$ cat src/rtl/fifo_rd_ctrl_if.sv
// Read-side FIFO port plus valid/ready output stream used by fifo_rd_ctrl.
interface fifo_rd_ctrl_if #(
   parameter int WIDTH = 64
);
   logic             fifo_empty;
   logic             fifo_rden;
   logic [WIDTH-1:0] fifo_rddata;
   logic             out_valid;
   logic             out_ready;
   logic [WIDTH-1:0] out_data;
   logic             out_last;

   modport master (
      input  fifo_empty, fifo_rddata, out_ready,
      output fifo_rden, out_valid, out_data, out_last
   );

   modport slave (
      output fifo_empty, fifo_rddata, out_ready,
      input  fifo_rden, out_valid, out_data, out_last
   );
endinterface

$ cat src/rtl/fifo_rd_ctrl.sv
// Async-FIFO read-side framer: header, BURST data words, footer with sequence number.
// Optional early frame close on a starved FIFO: define FIFO_RD_CTRL_TIMEOUT_EN.
module fifo_rd_ctrl #(
   parameter int          WIDTH   = 64,
   parameter int          BURST   = 256,
   parameter logic [63:0] HEADER  = 64'hA5A5_5A5A_F00D_CAFE,
   parameter int          TIMEOUT = 1024
) (
   input  logic           clk,
   input  logic           rst,
   input  logic           en,
   output logic           busy,
   fifo_rd_ctrl_if.master bus
);

   typedef enum logic [1:0] {S_IDLE, S_HEADER, S_DATA, S_FOOTER} state_t;

   localparam int               CNT_W = $clog2(BURST + 1);
   localparam logic [WIDTH-1:0] HDR_W = WIDTH'(HEADER);

   if (WIDTH < 32) begin : g_chk_width
      $error("fifo_rd_ctrl: WIDTH must be at least 32");
   end
   if (BURST < 1) begin : g_chk_burst
      $error("fifo_rd_ctrl: BURST must be at least 1");
   end
   if (TIMEOUT < 1) begin : g_chk_timeout
      $error("fifo_rd_ctrl: TIMEOUT must be at least 1");
   end

   function automatic logic [WIDTH-1:0] footer_word(input logic [15:0] s, input logic sh);
      footer_word = {~HDR_W[WIDTH-1:17], sh, s};
   endfunction

   state_t           state, state_nxt;
   logic [CNT_W-1:0] req_cnt, acc_cnt;
   logic [1:0]       buf_cnt;
   logic             buf_rd_ptr, buf_wr_ptr;
   logic [WIDTH-1:0] buf_data_p2 [2];
   logic             rd_vld_p1;
   logic [15:0]      seq;
   logic             short_flag;
   logic             out_valid_c, out_last_c;
   logic [WIDTH-1:0] out_data_c;
   logic             accept, pop, rden, frame_close, frame_start;
   logic [2:0]       occ_nxt;

   assign accept      = out_valid_c && bus.out_ready;
   assign pop         = (state == S_DATA) && accept;
   assign frame_start = (state == S_IDLE) && (state_nxt == S_HEADER);
   assign frame_close = (pop && acc_cnt == CNT_W'(BURST - 1)) ||
                        (short_flag && buf_cnt == 2'd0 && !rd_vld_p1);

   // Occupancy counts this cycle's accept so a word leaving frees its slot at once,
   // which keeps one read per cycle going with the sink always ready.
   assign occ_nxt = 3'(buf_cnt) + 3'(rd_vld_p1) - 3'(pop);
   assign rden    = !rst && !bus.fifo_empty && (occ_nxt < 3'd2) &&
                    (req_cnt < CNT_W'(BURST)) && !short_flag &&
                    (state == S_HEADER || state == S_DATA);

`ifdef FIFO_RD_CTRL_TIMEOUT_EN
   localparam int TO_W = $clog2(TIMEOUT + 1);
   logic [TO_W-1:0] to_cnt;

   always_ff @(posedge clk) begin
      if (rst || state != S_DATA || accept)
         to_cnt <= '0;
      else if (buf_cnt == 2'd0 && bus.fifo_empty && to_cnt != TO_W'(TIMEOUT))
         to_cnt <= to_cnt + TO_W'(1);
   end

   // Sticky for the rest of the frame so draining accepts do not restart reads.
   always_ff @(posedge clk) begin
      if (rst || state == S_IDLE)
         short_flag <= 1'b0;
      else if (state == S_DATA && to_cnt == TO_W'(TIMEOUT))
         short_flag <= 1'b1;
   end
`else
   assign short_flag = 1'b0;
`endif

   always_comb begin
      state_nxt   = state;
      out_valid_c = 1'b0;
      out_data_c  = '0;
      out_last_c  = 1'b0;
      case (state)
         S_IDLE: begin
            if (en && !bus.fifo_empty) state_nxt = S_HEADER;
         end
         S_HEADER: begin
            out_valid_c = 1'b1;
            out_data_c  = HDR_W;
            if (bus.out_ready) state_nxt = S_DATA;
         end
         S_DATA: begin
            if (buf_cnt != 2'd0) begin
               out_valid_c = 1'b1;
               out_data_c  = buf_data_p2[buf_rd_ptr];
            end
            if (frame_close) state_nxt = S_FOOTER;
         end
         S_FOOTER: begin
            out_valid_c = 1'b1;
            out_data_c  = footer_word(seq, short_flag);
            out_last_c  = 1'b1;
            if (bus.out_ready) state_nxt = S_IDLE;
         end
         default: state_nxt = S_IDLE;
      endcase
   end

   always_ff @(posedge clk) begin
      if (rst) begin
         state      <= S_IDLE;
         req_cnt    <= '0;
         acc_cnt    <= '0;
         buf_cnt    <= 2'd0;
         buf_rd_ptr <= 1'b0;
         buf_wr_ptr <= 1'b0;
         rd_vld_p1  <= 1'b0;
         seq        <= 16'd0;
      end else begin
         state     <= state_nxt;
         rd_vld_p1 <= rden;
         if (frame_start)  req_cnt <= '0;
         else if (rden)    req_cnt <= req_cnt + CNT_W'(1);
         if (frame_start)  acc_cnt <= '0;
         else if (pop)     acc_cnt <= acc_cnt + CNT_W'(1);
         if (rd_vld_p1)    buf_wr_ptr <= ~buf_wr_ptr;
         if (pop)          buf_rd_ptr <= ~buf_rd_ptr;
         buf_cnt <= 2'(3'(buf_cnt) + 3'(rd_vld_p1) - 3'(pop));
         if (state == S_FOOTER && accept) seq <= seq + 16'd1;
      end
   end

   // p1 -> p2: FIFO read data lands in the skid buffer one cycle after the read
   always_ff @(posedge clk) begin
      if (rd_vld_p1) buf_data_p2[buf_wr_ptr] <= bus.fifo_rddata;
   end

   assign bus.fifo_rden = rden;
   assign bus.out_valid = out_valid_c;
   assign bus.out_data  = out_data_c;
   assign bus.out_last  = out_last_c;
   assign busy          = (state != S_IDLE);

endmodule
$ cat src/flat_wrapper.sv
// flat-port wrapper written by rule: the top's interface ports become plain ports
module fifo_rd_ctrl_flat 
#(
   parameter int          WIDTH   = 64,
   parameter int          BURST   = 256,
   parameter logic [63:0] HEADER  = 64'hA5A5_5A5A_F00D_CAFE,
   parameter int          TIMEOUT = 1024
)
  (clk, rst, en, busy, bus_fifo_empty, bus_fifo_rddata, bus_out_ready, bus_fifo_rden, bus_out_valid, bus_out_data, bus_out_last);
  fifo_rd_ctrl_if #(.WIDTH(WIDTH)) bus_i ();
  input  logic clk;
  input  logic rst;
  input  logic en;
  output logic busy;
  input wire logic [$bits(bus_i.fifo_empty)-1:0] bus_fifo_empty;
  input wire logic [$bits(bus_i.fifo_rddata)-1:0] bus_fifo_rddata;
  input wire logic [$bits(bus_i.out_ready)-1:0] bus_out_ready;
  output wire logic [$bits(bus_i.fifo_rden)-1:0] bus_fifo_rden;
  output wire logic [$bits(bus_i.out_valid)-1:0] bus_out_valid;
  output wire logic [$bits(bus_i.out_data)-1:0] bus_out_data;
  output wire logic [$bits(bus_i.out_last)-1:0] bus_out_last;
  assign bus_i.fifo_empty = bus_fifo_empty;
  assign bus_i.fifo_rddata = bus_fifo_rddata;
  assign bus_i.out_ready = bus_out_ready;
  assign bus_fifo_rden = bus_i.fifo_rden;
  assign bus_out_valid = bus_i.out_valid;
  assign bus_out_data = bus_i.out_data;
  assign bus_out_last = bus_i.out_last;
  fifo_rd_ctrl #(.WIDTH(WIDTH), .BURST(BURST), .HEADER(HEADER), .TIMEOUT(TIMEOUT)) u_core (.clk(clk), .rst(rst), .en(en), .busy(busy), .bus(bus_i));
endmodule
$ cat config.mk
export PLATFORM = asap7
export DESIGN_NAME = fifo_rd_ctrl_flat
export DESIGN_NICKNAME = d
export VERILOG_FILES = /design/src/rtl/fifo_rd_ctrl_if.sv /design/src/rtl/fifo_rd_ctrl.sv /design/src/flat_wrapper.sv
export SDC_FILE = /design/constraint.sdc
export NUM_CORES = 1
export LEC_CHECK = 0
export ABC_AREA = 1
export BUFFER_PORTS_ARGS = -buffer_cell BUFx2_ASAP7_75t_R
export CORE_MARGIN = 1
export CORE_UTILIZATION = 52
export CORNER = BC
export CTS_BUF_LIST = BUFx16f_ASAP7_75t_R
export DETAILED_ROUTE_END_ITERATION = 10
export PLACE_DENSITY = 0.78
export SKIP_CTS_REPAIR_TIMING = 1
export SLEW_MARGIN = 20
export SYNTH_ARGS = -nofsm -noshare
export SYNTH_HDL_FRONTEND = slang
export SYNTH_SLANG_ARGS = --single-unit
$ cat constraint.sdc
# times in ps, capacitances in fF
create_clock -name clk -period 240 [get_ports clk]
set_clock_uncertainty 15 [all_clocks]
set_input_delay 12 -clock clk [delete_from_list [all_inputs] [get_ports clk]]
set_output_delay 12 -clock clk [all_outputs]
set_load 2 [all_outputs]
==> results.sh, run 1 <==
export IMPL_outcome="finished, violations left"
export IMPL_violations="hold timing, setup timing"
export IMPL_grt_pass1_vias=7877
export IMPL_overflow=0
export IMPL_p_seq_share_pct=43.5
export IMPL_cts_buffer_depth=2
export IMPL_syn_nets=986
export IMPL_hold_path_class="in2reg"
export IMPL_crit_slowest_cell="DFFHQNx2"
export IMPL_worst_ep_required_time_ps=213
export IMPL_die_area_sq_um=293
export IMPL_die_x_um=17.1
export IMPL_cts_sinks=170
export IMPL_layout_min_cycle_time_ps=243
export IMPL_synthTopCellsByCount="201 x NAND2x1, 170 x DFFHQNx1, 92 x AO21x1"
export IMPL_whs_ps=-34.0
export IMPL_start_util_pct=53.0
export IMPL_synth_top_cell_by_area="DFFHQNx1"
export IMPL_clkLatencyLatePin_ps=47
export IMPL_synthCells=917
export IMPL_io_pins=137
export IMPL_dpl_cell_area_sq_um=131
export IMPL_num_antenna_cells=0
export IMPL_intPower_uw=2680
export IMPL_ys_seq_area_share_pct=41.8
export IMPL_drc=0
export IMPL_root_buffer="BUFx16f"
export IMPL_crit_path_max_incr_delay_ps=53
export IMPL_cp_arrival_ps=216
export IMPL_grt_setup_unrepaired="yes"
export IMPL_relSlewSlack_pct=56.1
export IMPL_vias=9594
export IMPL_synthFlopType="DFFHQNx1"
export IMPL_syn_to_final_growth_pct=33.4
export IMPL_drt_first_pass_iters=4
export IMPL_tritoncts="built"
export IMPL_cap_violations=0
export IMPL_critPathBufInv=3
export IMPL_hold_viol_final=45
export IMPL_hpwl_mm=1.61
export IMPL_final_area_sq_um=158
export IMPL_critPathCaptureType="primary output"
export IMPL_drive_above_1_share_pct=44.0
export IMPL_finalMaxSlewViolations=0
export IMPL_synth_cell_types=27
export IMPL_ys_ff_latch=170
export IMPL_yosysMostFrequentCell="NAND2x1"
export IMPL_combinationalPowerShare_pct=21.6
export IMPL_cp_num_cells=5
export IMPL_reg2regPathDepth=10
export IMPL_p_total_uw=3660
export IMPL_power_density_mw_per_mm2=23100
export IMPL_viasPerCell=6.77
export IMPL_ant_nets=0
export IMPL_crit_fanout=25
export IMPL_synthArstFlopShare_pct=0
export IMPL_peakVddDrop_mv=9.96
export IMPL_fmax_ghz=4.11
export IMPL_path_delay_family="buffers and inverters"
export IMPL_wl_mm=2.73
export IMPL_grt_max_degree=63
export IMPL_row_count=55
export IMPL_clkPwrFrac_pct=34.9
export IMPL_p_sw_share_pct=26.8
export IMPL_wl_per_cell_um=1.92
export IMPL_p_sw_uw=983
export IMPL_nets=1365
export IMPL_tightestPinTransition_ps=141
export IMPL_syn_avg_cell_area_sq_um=0.129
export IMPL_cts_clk_slew_worst_paths_ps=10
export IMPL_setup_viol=18
export IMPL_leakage_uw=0.107
export IMPL_grt_pass1_wl_mm=3.81
export IMPL_fp_coreArea_sq_um=224
export IMPL_worst_slack_ps=-3.34
export IMPL_grt_use_total_pct=9.78
export IMPL_synth_top_area_share_pct=41.8
export IMPL_n_fill_cell=1044
export IMPL_gp_congestion=0.555
export IMPL_cts_buffers=17
export IMPL_synth_area_sq_um=119
export IMPL_yosys_warnings=1
export IMPL_worstPathCellList="BUFx6f > NOR2x1 > BUFx4f > AO32x1 > BUFx2"
export IMPL_h_tree_depth=4
export IMPL_die_h_um=17.1
export IMPL_fin_crit_sh_pct=101
export IMPL_hold_depth=2
export IMPL_io_buffer_count=136
export IMPL_synthTopCellsByArea="DFFHQNx1 42%, NAND2x1 15%, AO21x1 6.8%"
export IMPL_worstSetupStartpointType="register"
export IMPL_worstSetupPathType="reg2out"
export IMPL_drt_iter0_markers=172
[state kept, by name, summed over array words and instances (netlist names), named ones only]
signal              count
u_core.acc_cnt          9
u_core.req_cnt          9
u_core.seq             16
u_core.rd_vld_p1        1
u_core.buf_cnt          2
u_core.buf_rd_ptr       1
u_core.buf_data_p2    128
u_core.buf_wr_ptr       1
u_core.state            2
[cells in the final DEF (no fill, tap or decap), types with 10 or more instances in the layout]
cell	synthesis	final
AND2x2	20	20
AND3x1	19	19
AO21x1	92	92
AO32x1	53	53
AOI21x1	31	31
BUFx16f	0	19
BUFx2	64	373
BUFx3	2	34
BUFx6f	0	16
DFFHQNx1	170	166
INVx1	41	41
NAND2x1	201	199
NOR2x1	87	85
OA21x2	68	68
OAI21x1	26	26
XOR2x2	10	10
[metal layers]
metal	track usage, %	vias to the layer above	routed length (um)
M7	0	-	0
M6	0	0	0
M5	2.40	0	65
M4	3.28	88	276
M3	18.9	610	1380
M2	23.2	5056	1000
M1	-	3840	-
[per-stage QoR]
stage          TNS [ps]  std cells  worst slack [ps]  utilization [%]  hold WS (ps)
2_1_floorplan         0        917              1.80                -         0.580
6_report          -40.6       1418             -3.34             70.7         -34.0
3_3_place_gp          0       1132              9.22             58.7          13.6
4_1_cts           -1443       1163             -47.4             62.1         -39.7
3_5_place_dp          0       1132              5.34             58.7          13.8
5_1_grt            -211       1418             -9.29             70.7         -36.0
[power by group through the flow]
| stage | Combinational (uW) | Sequential [uW] | Clock (uW) |
|---|---|---|---|
| 3_5_place_dp | 655 | 1620 | 0 |
| 6_report | 790 | 1590 | 1280 |
| 3_3_place_gp | 651 | 1620 | 0 |
| 5_1_grt | 825 | 1600 | 1310 |
| 2_1_floorplan | 568 | 1610 | 0 |
| 4_1_cts | 659 | 1590 | 1280 |
[cell families after synthesis]
kind of cell           Yosys count  share of synthesized area [%]
buffers and inverters          111                           5.80
AND/OR/NAND/NOR                350                           26.9
AO/OA/AOI/OAI                  275                           24.1
flip-flops                     170                           41.8
XOR/XNOR                        11                           1.50
[final timing paths]
| kind | from | end | slack, ps |
|---|---|---|---|
| setup / recovery | u_core.state[1] | bus_out_data[54] | -3 |
| setup reg to reg | u_core.state[1] | u_core.req_cnt[7] | 10 |
| hold reg to reg | u_core.acc_cnt[1] | u_core.acc_cnt[1] | 23 |
| hold / removal | bus_fifo_rddata[55] | u_core.buf_data_p2[1][55] | -34 |
[final cells by class]
cell class                      instances  area, sq um  share of cell area (%)
Multi-Input combinational cell        636         62.4                    39.4
Sequential cell                       170         49.6                    31.4
Timing Repair Buffer                  426         33.2                    21.0
Clock buffer                           19         6.09                    3.85
Tap cell                              110         3.21                    2.03
Inverter                               45         2.08                    1.32
Clock inverter                         12         1.66                    1.05
Note: power is estimated with default switching activity, not from simulation.
==> run 2: changes to the inputs <==
--- a/config.mk
+++ b/config.mk
@@ -8,11 +8,11 @@
 export ABC_AREA = 1
 export BUFFER_PORTS_ARGS = -buffer_cell BUFx2_ASAP7_75t_R
 export CORE_MARGIN = 1
-export CORE_UTILIZATION = 52
+export CORE_UTILIZATION = 55
 export CORNER = BC
 export CTS_BUF_LIST = BUFx16f_ASAP7_75t_R
 export DETAILED_ROUTE_END_ITERATION = 10
-export PLACE_DENSITY = 0.78
+export PLACE_DENSITY = 0.79
 export SKIP_CTS_REPAIR_TIMING = 1
 export SLEW_MARGIN = 20
 export SYNTH_ARGS = -nofsm -noshare
==> constraint.sdc (replaced) <==
# times in ps, capacitances in fF
create_clock -name clk -period 230 [get_ports clk]
set_clock_uncertainty 15 [all_clocks]
set_input_delay 11.5 -clock clk [delete_from_list [all_inputs] [get_ports clk]]
set_output_delay 11.5 -clock clk [all_outputs]
set_load 2 [all_outputs]
==> results.sh, run 2 (synthesized netlist as in run 1, its figures left out) <==
export IMPL_dp_slack_ps=2.60
export IMPL_start_util_pct=55.6
export IMPL_dr_wl_m4_um=298
export IMPL_outcome="finished, violations left"
export IMPL_cap_violations=0
export IMPL_final_area_sq_um=158
export IMPL_n_fill_cell=926
export IMPL_cts_sinks=170
export IMPL_largest_register="u_core.buf_data_p2"
export IMPL_largest_reg_flops=128
export IMPL_vias=9667
export IMPL_critPathCaptureType="primary output"
export IMPL_final_common_cell="BUFx2"
export IMPL_p_total_uw=3800
export IMPL_die_area_sq_um=278
export IMPL_overflow=0
export IMPL_p_seq_share_pct=43.7
export IMPL_p_sw_uw=979
export IMPL_worst_ep_required_time_ps=204
export IMPL_cts_buffers=17
export IMPL_wl_mm=2.70
export IMPL_finalMaxSlewViolations=0
export IMPL_crit_fanout=50
export IMPL_dpl_cell_area_sq_um=131
export IMPL_worstSetupStartpointType="register"
export IMPL_p_sw_share_pct=25.7
export IMPL_violations="hold timing, setup timing"
export IMPL_hold_path_class="in2reg"
export IMPL_worstSetupPathType="reg2out"
export IMPL_clkPwrFrac_pct=34.4
export IMPL_power_density_mw_per_mm2=24000
export IMPL_cts_buffer_depth=2
export IMPL_combinationalPowerShare_pct=21.9
export IMPL_grt_max_degree=57
export IMPL_syn_to_final_growth_pct=33.4
export IMPL_grt_pass1_wl_mm=3.80
export IMPL_tritoncts="built"
export IMPL_clkLatencyLatePin_ps=46
export IMPL_wl_m2_um=950
export IMPL_ant_nets=0
export IMPL_top_layer="M5"
export IMPL_die_x_um=16.7
export IMPL_tightestPinTransition_ps=111
export IMPL_num_antenna_cells=0
export IMPL_fin_crit_sh_pct=111
export IMPL_drive_above_1_share_pct=43.7
export IMPL_die_h_um=16.7
export IMPL_cp_arrival_ps=228
export IMPL_m3_length_mm=1.37
export IMPL_grt_setup_unrepaired="yes"
export IMPL_largest_registers="u_core.buf_data_p2: 128 flops, u_core.seq: 16 flops"
export IMPL_h_tree_depth=4
export IMPL_fp_coreArea_sq_um=213
export IMPL_viasPerCell=6.83
export IMPL_io_pins=137
export IMPL_intPower_uw=2820
export IMPL_gp_congestion=0.564
export IMPL_hold_viol_final=48
export IMPL_setup_viol=55
export IMPL_drt_first_pass_iters=4
export IMPL_grt_use_total_pct=10.3
export IMPL_grt_pass1_vias=7871
export IMPL_drt_iter0_markers=242
export IMPL_mostFrequentLayoutCells="340 x BUFx2, 199 x NAND2x1, 167 x DFFHQNx1"
export IMPL_io_buffer_count=136
export IMPL_peakVddDrop_mv=9.93
export IMPL_nets=1365
export IMPL_relSlewSlack_pct=65.4
export IMPL_drc=0
export IMPL_cts_clk_slew_worst_paths_ps=10
export IMPL_row_count=54
export IMPL_whs_ps=-34.9
export IMPL_root_buffer="BUFx16f"
export IMPL_fmax_ghz=3.93
export IMPL_worst_slack_ps=-24.8
export IMPL_leakage_uw=0.107
export IMPL_layout_min_cycle_time_ps=255
export IMPL_hpwl_mm=1.58
export IMPL_wl_per_cell_um=1.91
run 2: cell types whose count changed in the layout (fill, tap and decap cells not counted), sizes merged:
cell,before,now
BUF,445,446
CKINVDC,2,1
run 2: metal layers:
| metal | GRT usage (%) | vias to the layer above |
|---|---|---|
| M3 | 20.0 | 647 |
| M6 | 0 | 0 |
| M2 | 24.5 | 5073 |
| M1 | - | 3839 |
| M7 | 0 | - |
| M4 | 3.46 | 108 |
| M5 | 2.46 | 0 |
run 2: area by class of cell:
type                            instances  area, sq um  area share, %
Clock buffer                           20         6.42           4.05
Clock inverter                         11        0.991          0.626
Tap cell                              108         3.15           1.99
Sequential cell                       170         49.6           31.3
Multi-Input combinational cell        636         62.4           39.4
Timing Repair Buffer                  426         33.7           21.3
Inverter                               45         2.08           1.32
run 2: path summary, 6_finish.rpt:
| check | end | start | depth (start not counted) | slack (ps) |
|---|---|---|---|---|
| worst max-delay path | bus_out_data[63] | u_core.state[0] | 4 | -25 |
| worst min-delay path | u_core.buf_data_p2[1][44] | bus_fifo_rddata[44] | 2 | -35 |
| worst max register to register | u_core.req_cnt[7] | u_core.state[1] | 10 | 2 |
| worst min register to register | u_core.acc_cnt[1] | u_core.acc_cnt[1] | 1 | 22 |
run 2: power groups by stage:
stage | Combinational [uW] | Clock, uW | Sequential (uW)
2_1_floorplan | 593 | 0 | 1680
3_3_place_gp | 679 | 0 | 1690
3_5_place_dp | 684 | 0 | 1690
4_1_cts | 689 | 1310 | 1660
5_1_grt | 866 | 1340 | 1670
6_report | 832 | 1310 | 1660
run 2: critical path, cell delays in order (launching register included):
cell	delay, ps
DFFHQNx2	53
INVx3	14
BUFx6f	19
AO32x1	47
BUFx3	16
run 2: per-stage QoR:
stage                     utilization (%)  TNS (ps)  hold WS, ps  instances
after floorplan                         -     -37.4       0.0803        917
after global placement               61.3         0         13.2       1129
after detailed placement             61.3         0         13.2       1129
after CTS                            64.8     -1329        -42.3       1160
after global routing                 74.2      -913        -35.0       1416
final                                74.2      -746        -34.9       1416
==> run 3: changes to the inputs <==
==> constraint.sdc (replaced) <==
# times in ps, capacitances in fF
create_clock -name clk -period 230 [get_ports clk]
set_clock_uncertainty 15 [all_clocks]
set_input_delay 23 -clock clk [delete_from_list [all_inputs] [get_ports clk]]
set_output_delay 23 -clock clk [all_outputs]
set_load 2 [all_outputs]
==> results.sh, run 3 (synthesized netlist as in run 1, its figures left out) <==
export IMPL_finalMaxSlewViolations=0
export IMPL_viasPerCell=6.84
export IMPL_worst_ep_required_time_ps=192
export IMPL_drt_iter0_markers=205
export IMPL_vias=9847
export IMPL_hold_viol_final=0
export IMPL_drive_above_1_share_pct=44.9
export IMPL_wl_per_cell_um=1.97
export IMPL_h_tree_depth=4
export IMPL_tritoncts="built"
export IMPL_setup_tns_ps=-863
export IMPL_cap_violations=0
export IMPL_gp_congestion=0.559
export IMPL_critPathBufInv=3
export IMPL_worst_slack_ps=-23.2
export IMPL_grt_pass1_wl_mm=3.78
export IMPL_largest_register="u_core.buf_data_p2"
export IMPL_worstPathCellList="INVx3 > BUFx10 > AO32x1 > BUFx2"
export IMPL_worstSetupPathType="reg2out"
export IMPL_fin_crit_sh_pct=110
export IMPL_clkLatencyLatePin_ps=47
export IMPL_cts_buffers=17
export IMPL_hpwl_mm=1.56
export IMPL_crit_path_start="u_core.state[0]"
export IMPL_cts_sinks=170
export IMPL_placedCellCount=1134
export IMPL_overflow=0
export IMPL_start_util_pct=55.6
export IMPL_hp_start="rst"
export IMPL_hold_path_class="in2reg"
export IMPL_final_area_sq_um=161
export IMPL_crit_slowest_cell="DFFHQNx2"
export IMPL_nets=1388
export IMPL_fin_util_pct=75.6
export IMPL_grt_pass1_vias=7884
export IMPL_root_buffer="BUFx16f"
export IMPL_path_delay_family="flip-flops"
export IMPL_io_buffer_count=136
export IMPL_cp_arrival_ps=215
export IMPL_peakVddDrop_mv=9.26
export IMPL_outcome="finished, violations left"
export IMPL_grt_setup_unrepaired="yes"
export IMPL_setup_viol=67
export IMPL_ant_nets=0
export IMPL_critPathCaptureType="primary output"
export IMPL_fmax_ghz=3.95
export IMPL_die_x_um=16.7
export IMPL_syn_to_final_growth_pct=35.9
export IMPL_whs_ps=0.410
export IMPL_mostFrequentLayoutCells="362 x BUFx2, 199 x NAND2x1, 168 x DFFHQNx1"
export IMPL_dpl_cell_area_sq_um=131
export IMPL_wl_mm=2.83
export IMPL_grt_max_degree=69
export IMPL_die_area_sq_um=278
export IMPL_num_antenna_cells=0
export IMPL_drc=0
export IMPL_crit_fanout=46
export IMPL_drt_first_pass_iters=6
export IMPL_relSlewSlack_pct=62.6
export IMPL_violations="setup timing"
export IMPL_crit_path_max_incr_delay_ps=51
export IMPL_worstSetupStartpointType="register"
export IMPL_cts_buffer_depth=2
export IMPL_timing_rr_start="u_core.state[1]"
export IMPL_die_h_um=16.7
export IMPL_final_common_cell="BUFx2"
export IMPL_largest_reg_flops=128
export IMPL_power_density_mw_per_mm2=23600
export IMPL_tightestPinTransition_ps=120
export IMPL_leakage_uw=0.112
export IMPL_io_pins=137
export IMPL_instances_no_fill=1440
export IMPL_layout_min_cycle_time_ps=253
export IMPL_grt_use_total_pct=10.2
export IMPL_row_count=54
export IMPL_cts_clk_slew_worst_paths_ps=11
export IMPL_fp_coreArea_sq_um=213
export IMPL_largest_registers="u_core.buf_data_p2: 128 flops, u_core.seq: 16 flops"
-- run 3: changes by cell type in the layout (fill, tap and decap cells not counted), moves of 3 or more --
| cell | previous run | this run |
|---|---|---|
| BUFx2 | 340 | 362 |
| BUFx12f | 0 | 4 |
| INVx3 | 3 | 6 |
| BUFx3 | 67 | 62 |
-- run 3: final timing paths --
check | end | slack (ps) | cells past startpoint
hold / removal | u_core.seq[6] | 0.4 | 4
hold reg to reg | u_core.acc_cnt[1] | 22 | 1
setup reg to reg | u_core.seq[13] | -10 | 11
setup / recovery | bus_out_data[29] | -23 | 4
-- run 3: area by class of cell --
class	instances	area, sq um
Multi-Input combinational cell	636	62.6
Fill cell	894	52.1
Sequential cell	170	49.6
Timing Repair Buffer	449	36.2
Clock buffer	19	6.09
Tap cell	108	3.15
Inverter	45	2.08
Clock inverter	13	1.49
-- run 3: per-stage QoR --
| stage | worst slack [ps] | total power, uW |
|---|---|---|
| finish | -23.2 | 3810 |
| global route | -25.3 | 3890 |
| CTS | -36.8 | 3660 |
| detailed placement | 7.30 | 2380 |
| global placement | 8.13 | 2370 |
| floorplan | -5.29 | 2270 |
-- run 3: worst min-delay path, delay by kind of cell --
kind | cells | cell delay [ps]
AO/OA/AOI/OAI | 2 | 19
buffers and inverters | 2 | 29
-- run 3: power by group --
group          switching [uW]  internal (uW)
clock network             514            784
logic                     314            532
registers                 179           1490
-- run 3: routing by layer --
layer	GRT usage (%)	routed length (um)
M7	0	0
M6	0	0
M5	2.75	81
M4	3.90	304
M3	19.7	1460
M2	23.8	988
